File: config.mk
export PLATFORM = ihp-sg13g2
export DESIGN_NAME = dmem_arbiter
export DESIGN_NICKNAME = d
export VERILOG_FILES = /design/src/rtl/dmem_arb_pkg.sv /design/src/rtl/dmem_arb_pick.sv /design/src/rtl/dmem_arbiter.sv
export SDC_FILE = /design/constraint.sdc
export NUM_CORES = 1
export LEC_CHECK = 0
export ABC_AREA = 1
export BUFFER_PORTS_ARGS = -buffer_cell sg13g2_buf_2
export CAP_MARGIN = 20
export CORE_MARGIN = 17
export CORE_UTILIZATION = 51
export CTS_CLUSTER_DIAMETER = 50
export DETAILED_ROUTE_END_ITERATION = 8
export PLACE_DENSITY = 0.82
export RECOVER_POWER = 100
export SLEW_MARGIN = 20
export SYNTH_ARGS = -nofsm -noshare
export SYNTH_HDL_FRONTEND = slang
export SYNTH_SLANG_ARGS = --single-unit
File: constraint.sdc
create_clock -name CLK -period 1.8 [get_ports CLK]
set_input_delay 0.36 -clock CLK [delete_from_list [all_inputs] [get_ports CLK]]
set_output_delay 0.36 -clock CLK [all_outputs]
set_load 0.005 [all_outputs]
File: src/rtl/dmem_arb_pkg.sv
// Shared state encoding, port indices and default timeout for the two-port
// data-memory arbiter.
package dmem_arb_pkg;

   typedef enum logic [1:0] {
      ST_IDLE,
      ST_ISSUE,
      ST_WAIT,
      ST_DONE
   } arb_state_t;

   localparam int unsigned PORT0 = 0;
   localparam int unsigned PORT1 = 1;

   localparam int DEFAULT_TIMEOUT_CYCLES = 4095;

endpackage

File: src/rtl/dmem_arb_pick.sv
// Combinational winner selection between the two requesters; one-hot grant out.
module dmem_arb_pick
   import dmem_arb_pkg::*;
#(
   parameter int FIXED_PRIO = 0
) (
   input  logic       i_req0,
   input  logic       i_req1,
   input  logic       i_last,
   output logic [1:0] o_grant
);

   // i_last is the index of the port granted most recently
   always_comb begin
      o_grant = '0;
      if (i_req0 && i_req1) begin
         if ((FIXED_PRIO != 0) || (i_last == 1'(PORT1))) begin
            o_grant[PORT0] = 1'b1;
         end else begin
            o_grant[PORT1] = 1'b1;
         end
      end else if (i_req0) begin
         o_grant[PORT0] = 1'b1;
      end else if (i_req1) begin
         o_grant[PORT1] = 1'b1;
      end
   end

endmodule

File: src/rtl/dmem_arbiter.sv
// Two-port arbiter in front of a single stalling DataMemory: one transaction at a
// time through IDLE -> ISSUE -> WAIT -> DONE, with a WAIT timeout and sticky ERR.
module dmem_arbiter
   import dmem_arb_pkg::*;
#(
   parameter int FIXED_PRIO     = 0,
   parameter int TIMEOUT_CYCLES = DEFAULT_TIMEOUT_CYCLES
) (
   input  logic        CLK,
   input  logic        RST_X,
   input  logic        P0_REN,
   input  logic        P1_REN,
   input  logic [3:0]  P0_WEN,
   input  logic [3:0]  P1_WEN,
   input  logic [31:0] P0_ADDR,
   input  logic [31:0] P1_ADDR,
   input  logic [31:0] P0_DIN,
   input  logic [31:0] P1_DIN,
   output logic [31:0] P0_DOUT,
   output logic [31:0] P1_DOUT,
   output logic        P0_STALL,
   output logic        P1_STALL,
   output logic        M_REN,
   output logic [3:0]  M_WEN,
   output logic [31:0] M_ADDR,
   output logic [31:0] M_DIN,
   input  logic [31:0] M_DOUT,
   input  logic        M_STALL,
   output logic [1:0]  GRANT,
   output logic        ERR
);

   localparam logic [31:0] TO_LAST = 32'(TIMEOUT_CYCLES - 1);

   arb_state_t  r_state;
   arb_state_t  w_next;
   logic [1:0]  r_owner;
   logic        r_last;
   logic        r_is_read;
   logic [31:0] r_cnt;
   logic        r_err;
   logic        r_m_ren;
   logic [3:0]  r_m_wen;
   logic [31:0] r_m_addr;
   logic [31:0] r_m_din;
   logic [31:0] r_p0_dout;
   logic [31:0] r_p1_dout;

   logic        w_req0;
   logic        w_req1;
   logic [1:0]  w_pick;
   logic        w_timeout;
   logic        w_unused_addr_lsbs;

   assign w_req0    = P0_REN | (|P0_WEN);
   assign w_req1    = P1_REN | (|P1_WEN);
   assign w_timeout = (r_cnt == TO_LAST);
   assign w_unused_addr_lsbs = ^{P0_ADDR[1:0], P1_ADDR[1:0]};

   dmem_arb_pick #(
      .FIXED_PRIO(FIXED_PRIO)
   ) u_pick (
      .i_req0  (w_req0),
      .i_req1  (w_req1),
      .i_last  (r_last),
      .o_grant (w_pick)
   );

   always_ff @(posedge CLK) begin
      if (!RST_X) begin
         r_state <= ST_IDLE;
      end else begin
         r_state <= w_next;
      end
   end

   always_comb begin
      w_next   = r_state;
      GRANT    = '0;
      P0_STALL = w_req0;
      P1_STALL = w_req1;
      case (r_state)
         ST_IDLE: begin
            if (!M_STALL && (w_pick != '0)) w_next = ST_ISSUE;
         end
         ST_ISSUE: begin
            GRANT  = r_owner;
            w_next = ST_WAIT;
         end
         ST_WAIT: begin
            GRANT = r_owner;
            if (!M_STALL || w_timeout) w_next = ST_DONE;
         end
         ST_DONE: begin
            GRANT    = r_owner;
            P0_STALL = w_req0 & ~r_owner[PORT0];
            P1_STALL = w_req1 & ~r_owner[PORT1];
            w_next   = ST_IDLE;
         end
         default: w_next = ST_IDLE;
      endcase
   end

   // Command registers are loaded on the IDLE->ISSUE edge so M_REN/M_WEN are
   // high exactly for the ISSUE cycle.
   always_ff @(posedge CLK) begin
      if (!RST_X) begin
         r_owner   <= '0;
         r_last    <= 1'(PORT1);
         r_is_read <= 1'b0;
         r_cnt     <= '0;
         r_err     <= 1'b0;
         r_m_ren   <= 1'b0;
         r_m_wen   <= '0;
         r_m_addr  <= '0;
         r_m_din   <= '0;
         r_p0_dout <= '0;
         r_p1_dout <= '0;
      end else begin
         r_m_ren <= 1'b0;
         r_m_wen <= '0;
         case (r_state)
            ST_IDLE: begin
               if (w_next == ST_ISSUE) begin
                  r_owner <= w_pick;
                  r_last  <= w_pick[PORT1];
                  if (w_pick[PORT0]) begin
                     r_m_addr  <= {P0_ADDR[31:2], 2'b00};
                     r_m_din   <= P0_DIN;
                     r_m_wen   <= P0_WEN;
                     r_m_ren   <= P0_REN & (P0_WEN == '0);
                     r_is_read <= (P0_WEN == '0);
                  end else begin
                     r_m_addr  <= {P1_ADDR[31:2], 2'b00};
                     r_m_din   <= P1_DIN;
                     r_m_wen   <= P1_WEN;
                     r_m_ren   <= P1_REN & (P1_WEN == '0);
                     r_is_read <= (P1_WEN == '0);
                  end
               end
            end
            ST_ISSUE: r_cnt <= '0;
            ST_WAIT: begin
               if (!M_STALL) begin
                  if (r_is_read && r_owner[PORT0]) r_p0_dout <= M_DOUT;
                  if (r_is_read && r_owner[PORT1]) r_p1_dout <= M_DOUT;
               end else if (w_timeout) begin
                  r_err <= 1'b1;
               end else begin
                  r_cnt <= r_cnt + 32'd1;
               end
            end
            default: ;
         endcase
      end
   end

   assign M_REN   = r_m_ren;
   assign M_WEN   = r_m_wen;
   assign M_ADDR  = r_m_addr;
   assign M_DIN   = r_m_din;
   assign P0_DOUT = r_p0_dout;
   assign P1_DOUT = r_p1_dout;
   assign ERR     = r_err;

endmodule
==> results of run 1 <==
power groups by stage:
stage | Combinational, mW | Clock [mW] | Sequential, mW
global route | 0.868 | 4.08 | 5.37
floorplan | 0.363 | 0 | 5.39
global placement | 0.769 | 0 | 5.40
detailed placement | 0.794 | 0 | 5.40
finish | 0.778 | 3.86 | 5.36
CTS | 0.799 | 3.91 | 5.36
critical path, delay by kind of cell:
kind,cells,cell delay (ns)
buffers and inverters,6,0.78
AOI/OAI and AO/OA,4,0.30
and+or+nand+nor,3,0.42
worst paths after layout:
kind / cells past startpoint / slack [ns] / endpoint
setup / recovery: 13 / 0.18 / M_DIN[10]$_SDFFE_PN0P_
hold / removal: 3 / 0.17 / M_WEN[0]$_SDFF_PN0_
setup reg to reg: 14 / 0.20 / r_cnt[31]$_SDFFE_PN0P_
hold reg to reg: 2 / 0.28 / P0_DOUT[0]$_SDFFE_PN0P_
through the flow:
stage	setup slack, ns	utilization, %	TNS [ns]	instance area, sq um
after floorplan	0.3270	-	0	16060
after global placement	0.1153	68.80	0	19440
after detailed placement	-0.1454	68.85	-0.6262	19460
after CTS	0.09930	74.36	0	21020
after global routing	-0.001244	73.36	-0.001244	20730
final	0.1787	73.36	0	20730
timing repair:
| item | 4_1_cts | 5_1_grt |
|---|---|---|
| hold buffers | 0 | 0 |
| gates resized for setup | 0 | 2 |
| setup buffers | 0 | 1 |
| endpoints found under the setup margin | 0 | 2 |
kinds of logic after synthesis:
family,after synthesis,synth area share [%]
compound gates,351,21.56
buf+inv,249,10.23
simple gates,217,11.96
flops,170,56.15
other cells,2,0.09787
layout make-up:
type	count	area share (%)
sequential	170	40.17
clock buffer	49	7.255
timing repair buffer	433	17.34
tie	172	6.021
clock inverter	10	0.2625
multi-input combinational	568	24.00
inverter	186	4.953
flip-flops by register name, summed over array words and instances (netlist names):
name,count
M_REN,1
P1_DOUT,32
r_cnt,32
r_state,2
r_is_read,1
M_DIN,32
ERR,1
r_owner,2
M_ADDR,30
r_last,1
M_WEN,4
P0_DOUT,32
cell usage in the layout (no fill, tap or decap), drive strengths merged:
master	synthesis	routed
a21oi	214	214
nor2b	2	2
tiehi	1	170
nand2b	1	1
inv	186	196
tielo	1	2
dfrbpq	170	170
nand3	16	16
nor3	30	30
nand2	105	105
a22oi	1	1
a221oi	2	2
nand4	1	1
nand3b	1	1
nor4	5	5
o21ai	134	134
nor2	52	52
and3	1	1
buf	63	482
and2	3	3
layer usage:
metal | share of wire, % | track usage [%]
Metal5 | 0 | 0
Metal4 | 4.0 | 0.5953
Metal3 | 47 | 18.78
Metal2 | 49 | 27.43
==> reports/summary.txt, run 1 <==
Status - finished with violations
Failing checks - fanout limit
Largest net degree at the start of global routing - 17
Worst path cell trace - buf_1 > nor4_1 > inv_1 > nor2_1 > a21oi_1 > and2_1 > inv_1 > buf_1 > buf_8 > buf_1 > a21oi_1 > o21ai_1 > a21oi_1
Synth Warn # - 1
Worst Setup SP - P0_WEN[2]
WS Path Type - in2reg
Max-fanout violation count - 1
Latest clock arrival within the worst-skew pair - 0.37 ns
Comb pwr share - 7.8%
Crit-path max FO - 8
Reg power frac - 53.6%
Die Ht - 204.5 um
Fmax achieved - 616.8 MHz
1st-iter DRT viols - 408
Clk sink count - 170
Pins Over Slew Limit - 0
Worst hold slack - 0.1658 ns
Final Non-Filler Cells - 1588
Initial antenna violation count - 0
Maximum VDD drop - 5.808 mV
Worst path arrival time - 1.86 ns
GP Congestion - 0.6304
Post-synth cell types - 28
CTS tree - done
FF+latch area - 8328 sq um
Layout area overhead - 39.80%
Final Hold Vio Count - 0
Global route overflow - 0
Predominant post-synthesis flop cell - dfrbpq_1
Die ar. - 41830 sq um
Clock share of power - 38.6%
Tmin final - 1.621 ns
Flops & latches, synth - 170
Reg clk slew, reported paths - 0.03 ns
Metal2 WL - 17820 um
Setup violations, final - 0
Placed cell count - 1528
Synth Cell Area - 14830 sq um
Routed Metal3 length - 16860 um
Share of layout cells above drive strength 1 - 16.12%
NetSw - 1.724 mW
Post-Route Skew - 0.007349 ns
Slowest CP cell - buf_1
Final nets - 1753
Total power - 10.00 mW
I/O pin count - 311
Routed wl Metal4 - 1456 um
# DRC - 0
Average wire per standard cell - 22.76 um
Die W - 204.5 um
Max-Cap Viols - 0
Area of the multi-input gates - 4975 sq um
Vias in the first global route - 8359
LEAKAGE - 586.2 nW
Power Density - 482.3 nW/um^2
N_taps - 0
Global-route wire length before repair - 55170 um
Gr usage total - 11.46%
Starting Density - 52.48%
Worst flop-to-flop path startpoint - r_cnt[15]$_SDFFE_PN0P_
Clk root buf - buf_8
Core area - 28260 sq um
Hold Startpoint - P1_WEN[0]
Post-DR vias/cell - 5.115
Row count - 44
Crit share post-route - 90.07%
Antenna diodes - 0
Share of the synthesized area in the top cell type - 56.15%
Pint - 8.275 mW
Hpwl dp - 29720 um
Top-count cell post-synth - a21oi_1
Worst Path Required - 2.04 ns
Setup crit end kind - register
H-tree levels - 5
Worst slew margin - 86.74%
IO Port Bufs - 304
Register area share after synthesis - 56.15%
Layout fillers - 1390
Mean Syn Cell Area - 15.00 sq um
Leading area contributor after synthesis - dfrbpq_1
Mapped Cells - 989
Total CTS buffers - 49
Worst setup SP type - input port
Sw Ratio - 17.24%
Hold crit path type - in2reg
Post-route ant nets - 0
Most frequent cells after synthesis - 214 x a21oi_1, 182 x inv_1, 170 x dfrbpq_1, 134 x o21ai_1, 99 x nand2_1
Leading post-synthesis cells by cell area - dfrbpq_1 56%, a21oi_1 13%, o21ai_1 8.2%
Clock tree buffer depth - 3
WL final - 36140 um
Slew @ Worst Pin - 0.3324 ns
Via count - 8123
1st-pass router iterations - 5
Crit path largest cell delay - 0.28 ns
No activity file was read; power rests on OpenSTA's default activity.
==> inputs of run 2 (changes only) <==
- SETUP_SLACK_MARGIN: unset -> 0.5
==> run 2 against run 1 <==
Effect of this change: the flow still finishes with violations (fanout limit); fmax decreased by 4.7%; register-to-register slack got worse by 0.10 ns; hold slack improved by 0.0075 ns; non-clock buffer count increased by 68; sequential cell count unchanged; highest routed layer is now Metal5.
==> reports/summary.txt, run 2 (synthesis results as in run 1) <==
Status - finished with violations
Failing checks - fanout limit
Global-route wire length before repair - 56850 um
Initial antenna violation count - 0
Hold crit path type - in2reg
Pins Over Slew Limit - 0
Hpwl dp - 28590 um
Pre-CTS WS - 0.06257 ns
Total CTS buffers - 49
Core area - 28260 sq um
Die Ht - 204.5 um
Die ar. - 41830 sq um
LEAKAGE - 564.7 nW
Most common cell on crit path - buf_1
Tmin final - 1.701 ns
Delay-heaviest family, CP - simple AND/OR/NAND/NOR gates
I/O pin count - 311
Global route overflow - 0
Clk root buf - buf_8
Fmax achieved - 588.0 MHz
Worst flop-to-flop path startpoint - r_cnt[7]$_SDFFE_PN0P_
Worst r2r path cells - 15
Largest net degree at the start of global routing - 17
Setup violations, final - 0
R2R Setup Slk - 0.1 ns
Worst Path Required - 2.02 ns
Post-Route Skew - 0.01023 ns
1st-iter DRT viols - 699
Commonest non-fill, non-tap cell in the layout - buf_1
Levels on crit path - 15
RSZ-0062 raised after global routing - true
Final setup TNS - 0 ns
Worst path cell trace - nand2_2 > nor3_2 > buf_1 > buf_1 > buf_1 > buf_1 > buf_1 > buf_1 > nor2b_1 > inv_1 > nor2_1 > nand2_1 > nor2_1 > nor2_1 > nor3_1
Via count - 9086
Crit share post-route - 94.48%
Fin util - 76.68%
Slew @ Worst Pin - 0.2234 ns
IO Port Bufs - 304
H-tree levels - 5
Reg clk slew, reported paths - 0.03 ns
Final Hold Vio Count - 0
Row count - 44
Total power - 10.10 mW
WL final - 42090 um
Share of layout cells above drive strength 1 - 21.44%
Average wire per standard cell - 25.41 um
Crit path largest cell delay - 0.19 ns
Vias in the first global route - 8511
1st-pass router iterations - 5
Worst r2r dst - r_cnt[11]$_SDFFE_PN0P_
Power Density - 466.2 nW/um^2
Worst Setup SP - r_cnt[7]$_SDFFE_PN0P_
Clk sink count - 170
CTS tree - done
Setup crit end kind - register
Layout area overhead - 46.12%
GP Congestion - 0.6209
Layout fillers - 1230
Max-Cap Viols - 0
Critical path buffers and inverters - 7
Clock tree buffer depth - 3
Final nets - 1821
Post-route setup slack - 0.09933 ns
Die W - 204.5 um
Latest clock arrival within the worst-skew pair - 0.37 ns
Post-DR vias/cell - 5.487
Starting Density - 52.48%
N_taps - 0
FF+latch area - 8363 sq um
Worst setup SP type - register
Antenna diodes - 0
Placed cell count - 1508
WS Path Type - reg2reg
Area of the multi-input gates - 5202 sq um
Final Non-Filler Cells - 1656
Post-route ant nets - 0
Slowest CP cell - dfrbpq_1
Max-fanout violation count - 1
Worst path arrival time - 1.92 ns
# DRC - 0
Worst slew margin - 91.09%
Crit-path max FO - 3
Maximum VDD drop - 18.52 mV
Worst setup endpoint - r_cnt[11]$_SDFFE_PN0P_
Gr usage total - 11.82%
Commonest cells after routing, fill and taps aside - 291 x buf_1, 206 x a21oi_1, 194 x buf_2
==> run 2: layout make-up <==
cell class,instances,area share (%)
sequential,170,38.59
clock inverter,10,0.2512
tie,172,5.760
multi-input combinational,568,24.00
inverter,186,4.915
clock buffer,49,6.941
timing repair buffer,501,19.54
==> run 2: timing repair <==
| action | CTS | global route |
|---|---|---|
| pin swaps | 18 | 40 |
| hold buffers | 0 | 0 |
| cloned | 0 | 0 |
| setup buffers | 53 | 36 |
| gates resized for setup | 67 | 92 |
| endpoints found under the setup margin | 40 | 101 |
==> run 2: through the flow <==
stage                     cell area, sq um  hold WS (ns)
after floorplan                      16300        0.2734
after global placement               19310        0.2743
after detailed placement             19330        0.2778
after CTS                            21560        0.1620
after global routing                 21670        0.1630
final                                21670        0.1733
==> run 2: worst register-to-register path, stage by stage (launching register included) <==
cell and delay, ns:
dfrbpq_1 0.19, nand2_2 0.06, nor3_2 0.12, buf_1 0.10, buf_1 0.07, buf_1 0.06
buf_1 0.06, buf_1 0.06, buf_1 0.06, nor2b_1 0.15, inv_1 0.06, nor2_1 0.11
nand2_1 0.12, nor2_1 0.14, nor2_1 0.06, nor3_1 0.13
==> run 2: worst min path at each step <==
| stage | start | endpoint | cells after the start |
|---|---|---|---|
| after floorplan | P0_DOUT[31]$_SDFFE_PN0P_ | P0_DOUT[31]$_SDFFE_PN0P_ | 2 |
| after global placement | P0_DOUT[6]$_SDFFE_PN0P_ | P0_DOUT[6]$_SDFFE_PN0P_ | 2 |
| after detailed placement | P1_DOUT[25]$_SDFFE_PN0P_ | P1_DOUT[25]$_SDFFE_PN0P_ | 2 |
| after CTS | P1_WEN[0] | M_WEN[0]$_SDFF_PN0_ | 3 |
| after global routing | P1_WEN[2] | M_WEN[2]$_SDFF_PN0_ | 3 |
| final | P1_WEN[2] | M_WEN[2]$_SDFF_PN0_ | 3 |
==> run 2: layer usage <==
metal   track usage (%)  wire, um  up-vias
Metal3            18.58     17670      432
Metal1                -         -     4495
Metal4           0.4040      2931        7
Metal5                0        30        -
Metal2            29.53     21460     4152
==> run 2: power by group <==
group / total [mW] / switching, mW / internal [mW]
clock network: 3.91 / 1.26 / 2.65
registers: 5.36 / 0.0503 / 5.31
logic: 0.834 / 0.485 / 0.349
total: 10.1 / 1.79 / 8.31
==> inputs of run 3 (changes only) <==
- ABC_AREA: 1 -> unset
- CORE_UTILIZATION: 51 -> 52
- PLACE_DENSITY: 0.82 -> 0.83
==> run 3 against run 2 <==
Effect of this change: the run still ends with fanout limit unresolved; global-route usage up 0.068 points; cell count down 14%; worst setup slack better by 0.22 ns; clock-buffer cell count unchanged; largest power group unchanged.
==> reports/summary.txt, run 3 <==
Metal2 WL - 20430 um
Max-Cap Viols - 0
Failing checks - fanout limit
Top-count cell post-synth - dfrbpq_1
Register area share after synthesis - 55.41%
R2R Setup Slk - 0.33 ns
Status - finished with violations
Via count - 7801
Gr usage total - 11.88%
Fmax achieved - 677.1 MHz
WL final - 38560 um
Setup violations, final - 0
I/O pin count - 311
Clk root buf - buf_8
Clk sink count - 170
Maximum VDD drop - 9.106 mV
Total power - 10.07 mW
Average wire per standard cell - 27.09 um
Hpwl dp - 28910 um
Flops & latches, synth - 170
GP Congestion - 0.6352
Delay-heaviest family, CP - buffers and inverters
Commonest non-fill, non-tap cell in the layout - buf_1
Area after DPL - 19160 sq um
Final nets - 1588
Uppermost routed layer - Metal5
Power Density - 484.2 nW/um^2
IO Port Bufs - 304
Slowest CP cell - buf_1
1st-pass router iterations - 5
Tmin final - 1.477 ns
Leading post-synthesis cells by cell area - dfrbpq_1 55%, a21oi_1 8.7%, mux2_1 8.1%
Worst flop-to-flop path startpoint - r_state[1]$_SDFF_PN0_
Routed wl Metal4 - 1379 um
Commonest cells after routing, fill and taps aside - 246 x buf_1, 172 x buf_2, 170 x tiehi
Initial antenna violation count - 0
LEAKAGE - 597.3 nW
Leading area contributor after synthesis - dfrbpq_1
Antenna diodes - 0
Reg clk slew, reported paths - 0.03 ns
Final setup TNS - 0 ns
Die ar. - 41620 sq um
Latest clock arrival within the worst-skew pair - 0.37 ns
Worst path arrival time - 1.71 ns
Crit share post-route - 82.05%
Worst r2r path cells - 7
Pins Over Slew Limit - 0
Global route overflow - 0
Synth Warn # - 1
RSZ-0062 raised after global routing - true
Final Hold Vio Count - 0
Clock tree buffer depth - 3
Die W - 204.0 um
Mean Syn Cell Area - 18.09 sq um
Largest net degree at the start of global routing - 17
Post-Route Skew - 0.007815 ns
Post-DR vias/cell - 5.482
N_taps - 0
Global-route wire length before repair - 56490 um
Slew @ Worst Pin - 0.2886 ns
Hold Startpoint - P0_ADDR[20]
CTS tree - done
Synth Cell Area - 15030 sq um
Final Non-Filler Cells - 1423
1st-iter DRT viols - 435
Crit path largest cell delay - 0.25 ns
Post-synth cell types - 37
H-tree levels - 5
Share of layout cells above drive strength 1 - 17.15%
Routed Metal3 length - 16730 um
WS Path Type - in2reg
Core area - 28180 sq um
Worst slew margin - 88.49%
Die Ht - 204.0 um
Placed cell count - 1334
# DRC - 0
Worst Hold Depth - 3
Worst Path Required - 2.04 ns
Crit-path max FO - 7
Post-route ant nets - 0
Vias in the first global route - 7883
Critical path buffers and inverters - 4
Share of the synthesized area in the top cell type - 55.41%
Worst setup SP type - input port
Mapped Cells - 831
Worst path cell trace - buf_16 > nor4_2 > buf_1 > nand2b_1 > a21oi_1 > buf_1 > buf_1 > nand2_1 > a21oi_1
Layout fillers - 1302
Most frequent cells after synthesis - 170 x dfrbpq_1, 144 x a21oi_1, 86 x nand2_1, 77 x o21ai_1, 76 x and2_1
Starting Density - 53.33%
Worst r2r dst - M_WEN[0]$_SDFF_PN0_
Row count - 44
Most common cell on crit path - buf_1
Cell area after layout - 20800 sq um
Setup crit end kind - register
Total CTS buffers - 49
Hold Path Sink - M_ADDR[20]$_SDFFE_PN0P_
Layout area overhead - 38.39%
Max-fanout violation count - 1
Hold crit path type - in2reg
Predominant post-synthesis flop cell - dfrbpq_1
[run 3: changes by cell type in the layout (fill, tap and decap cells not counted), moves of 12 or more]
cell      previous run  this run
inv_1              181        22
and2_1               2        76
mux2_1               0        67
a21oi_1            206       145
o21ai_1            134        77
buf_1              291       246
buf_2              194       172
nor2_2              20         0
dfrbpq_1           151       169
dfrbpq_2            19         1
nand2_2             15         0
nor3_2              16         1
xor2_1               0        12
[run 3: how the worst max path moves through the flow]
| stage | startpoint | to | depth (start not counted) |
|---|---|---|---|
| 6_report | P1_WEN[0] | M_ADDR[3]$_SDFFE_PN0P_ | 9 |
| 4_1_cts | r_state[1]$_SDFF_PN0_ | r_cnt[27]$_SDFFE_PN0P_ | 6 |
| 2_1_floorplan | P1_WEN[3] | M_ADDR[11]$_SDFFE_PN0P_ | 8 |
| 5_1_grt | P1_WEN[0] | M_ADDR[14]$_SDFFE_PN0P_ | 9 |
| 3_5_place_dp | P0_WEN[2] | M_ADDR[30]$_SDFFE_PN0P_ | 8 |
| 3_3_place_gp | P0_WEN[2] | M_DIN[13]$_SDFFE_PN0P_ | 8 |
[run 3: power breakdown]
group	total, mW	switching (mW)	internal (mW)
logic	0.792	0.455	0.336
registers	5.39	0.0683	5.33
clock network	3.88	1.23	2.65
total	10.1	1.76	8.31
[run 3: through the flow]
stage	util [%]	worst slack, ns	hold WS (ns)
floorplan	-	0.4664	0.2693
global route	73.80	0.2153	0.1333
CTS	74.34	0.4435	0.1375
detailed placement	67.98	0.1407	0.2861
global placement	67.98	0.1492	0.2804
finish	73.80	0.3231	0.1588
[run 3: final cells by class]
type	count	area, sq um	area share, %
Tie cell	172	1248	6.002
Clock inverter	10	54.43	0.2617
Sequential cell	170	8330	40.05
Multi-Input combinational cell	578	5891	28.33
Clock buffer	49	1504	7.232
Inverter	12	65.32	0.3141
Timing Repair Buffer	432	3705	17.81
[run 3: cell families after synthesis]
family                 Yosys count  share of synthesized area (%)
XOR/XNOR                        15                          1.449
AND/OR/NAND/NOR                269                          15.86
buffers and inverters           81                          5.228
multiplexers                    67                          8.089
AO/OA/AOI/OAI                  227                          13.86
other                            2                        0.09658
flip-flops                     170                          55.41
[run 3: worst register-to-register path, delay by kind of cell, from the launching register on]
kind	cells	stage delay, ns
AND/OR/NAND/NOR	3	0.42
flip-flops	1	0.23
AO/OA/AOI/OAI	2	0.22
buffers and inverters	2	0.47
[run 3: routing by layer]
| metal | global-route usage (%) | up-vias |
|---|---|---|
| Metal4 | 0.1068 | 3 |
| Metal2 | 30.46 | 3567 |
| Metal5 | 0 | - |
| Metal1 | - | 4005 |
| Metal3 | 18.35 | 226 |
[run 3: what timing repair did]
action                     4_1_cts  5_1_grt
hold buffers                     0        0
setup buffers                   12       18
pin swaps                        9        6
resized for setup               14       23
gates cloned                     0        0
setup endpoints to repair       89      159
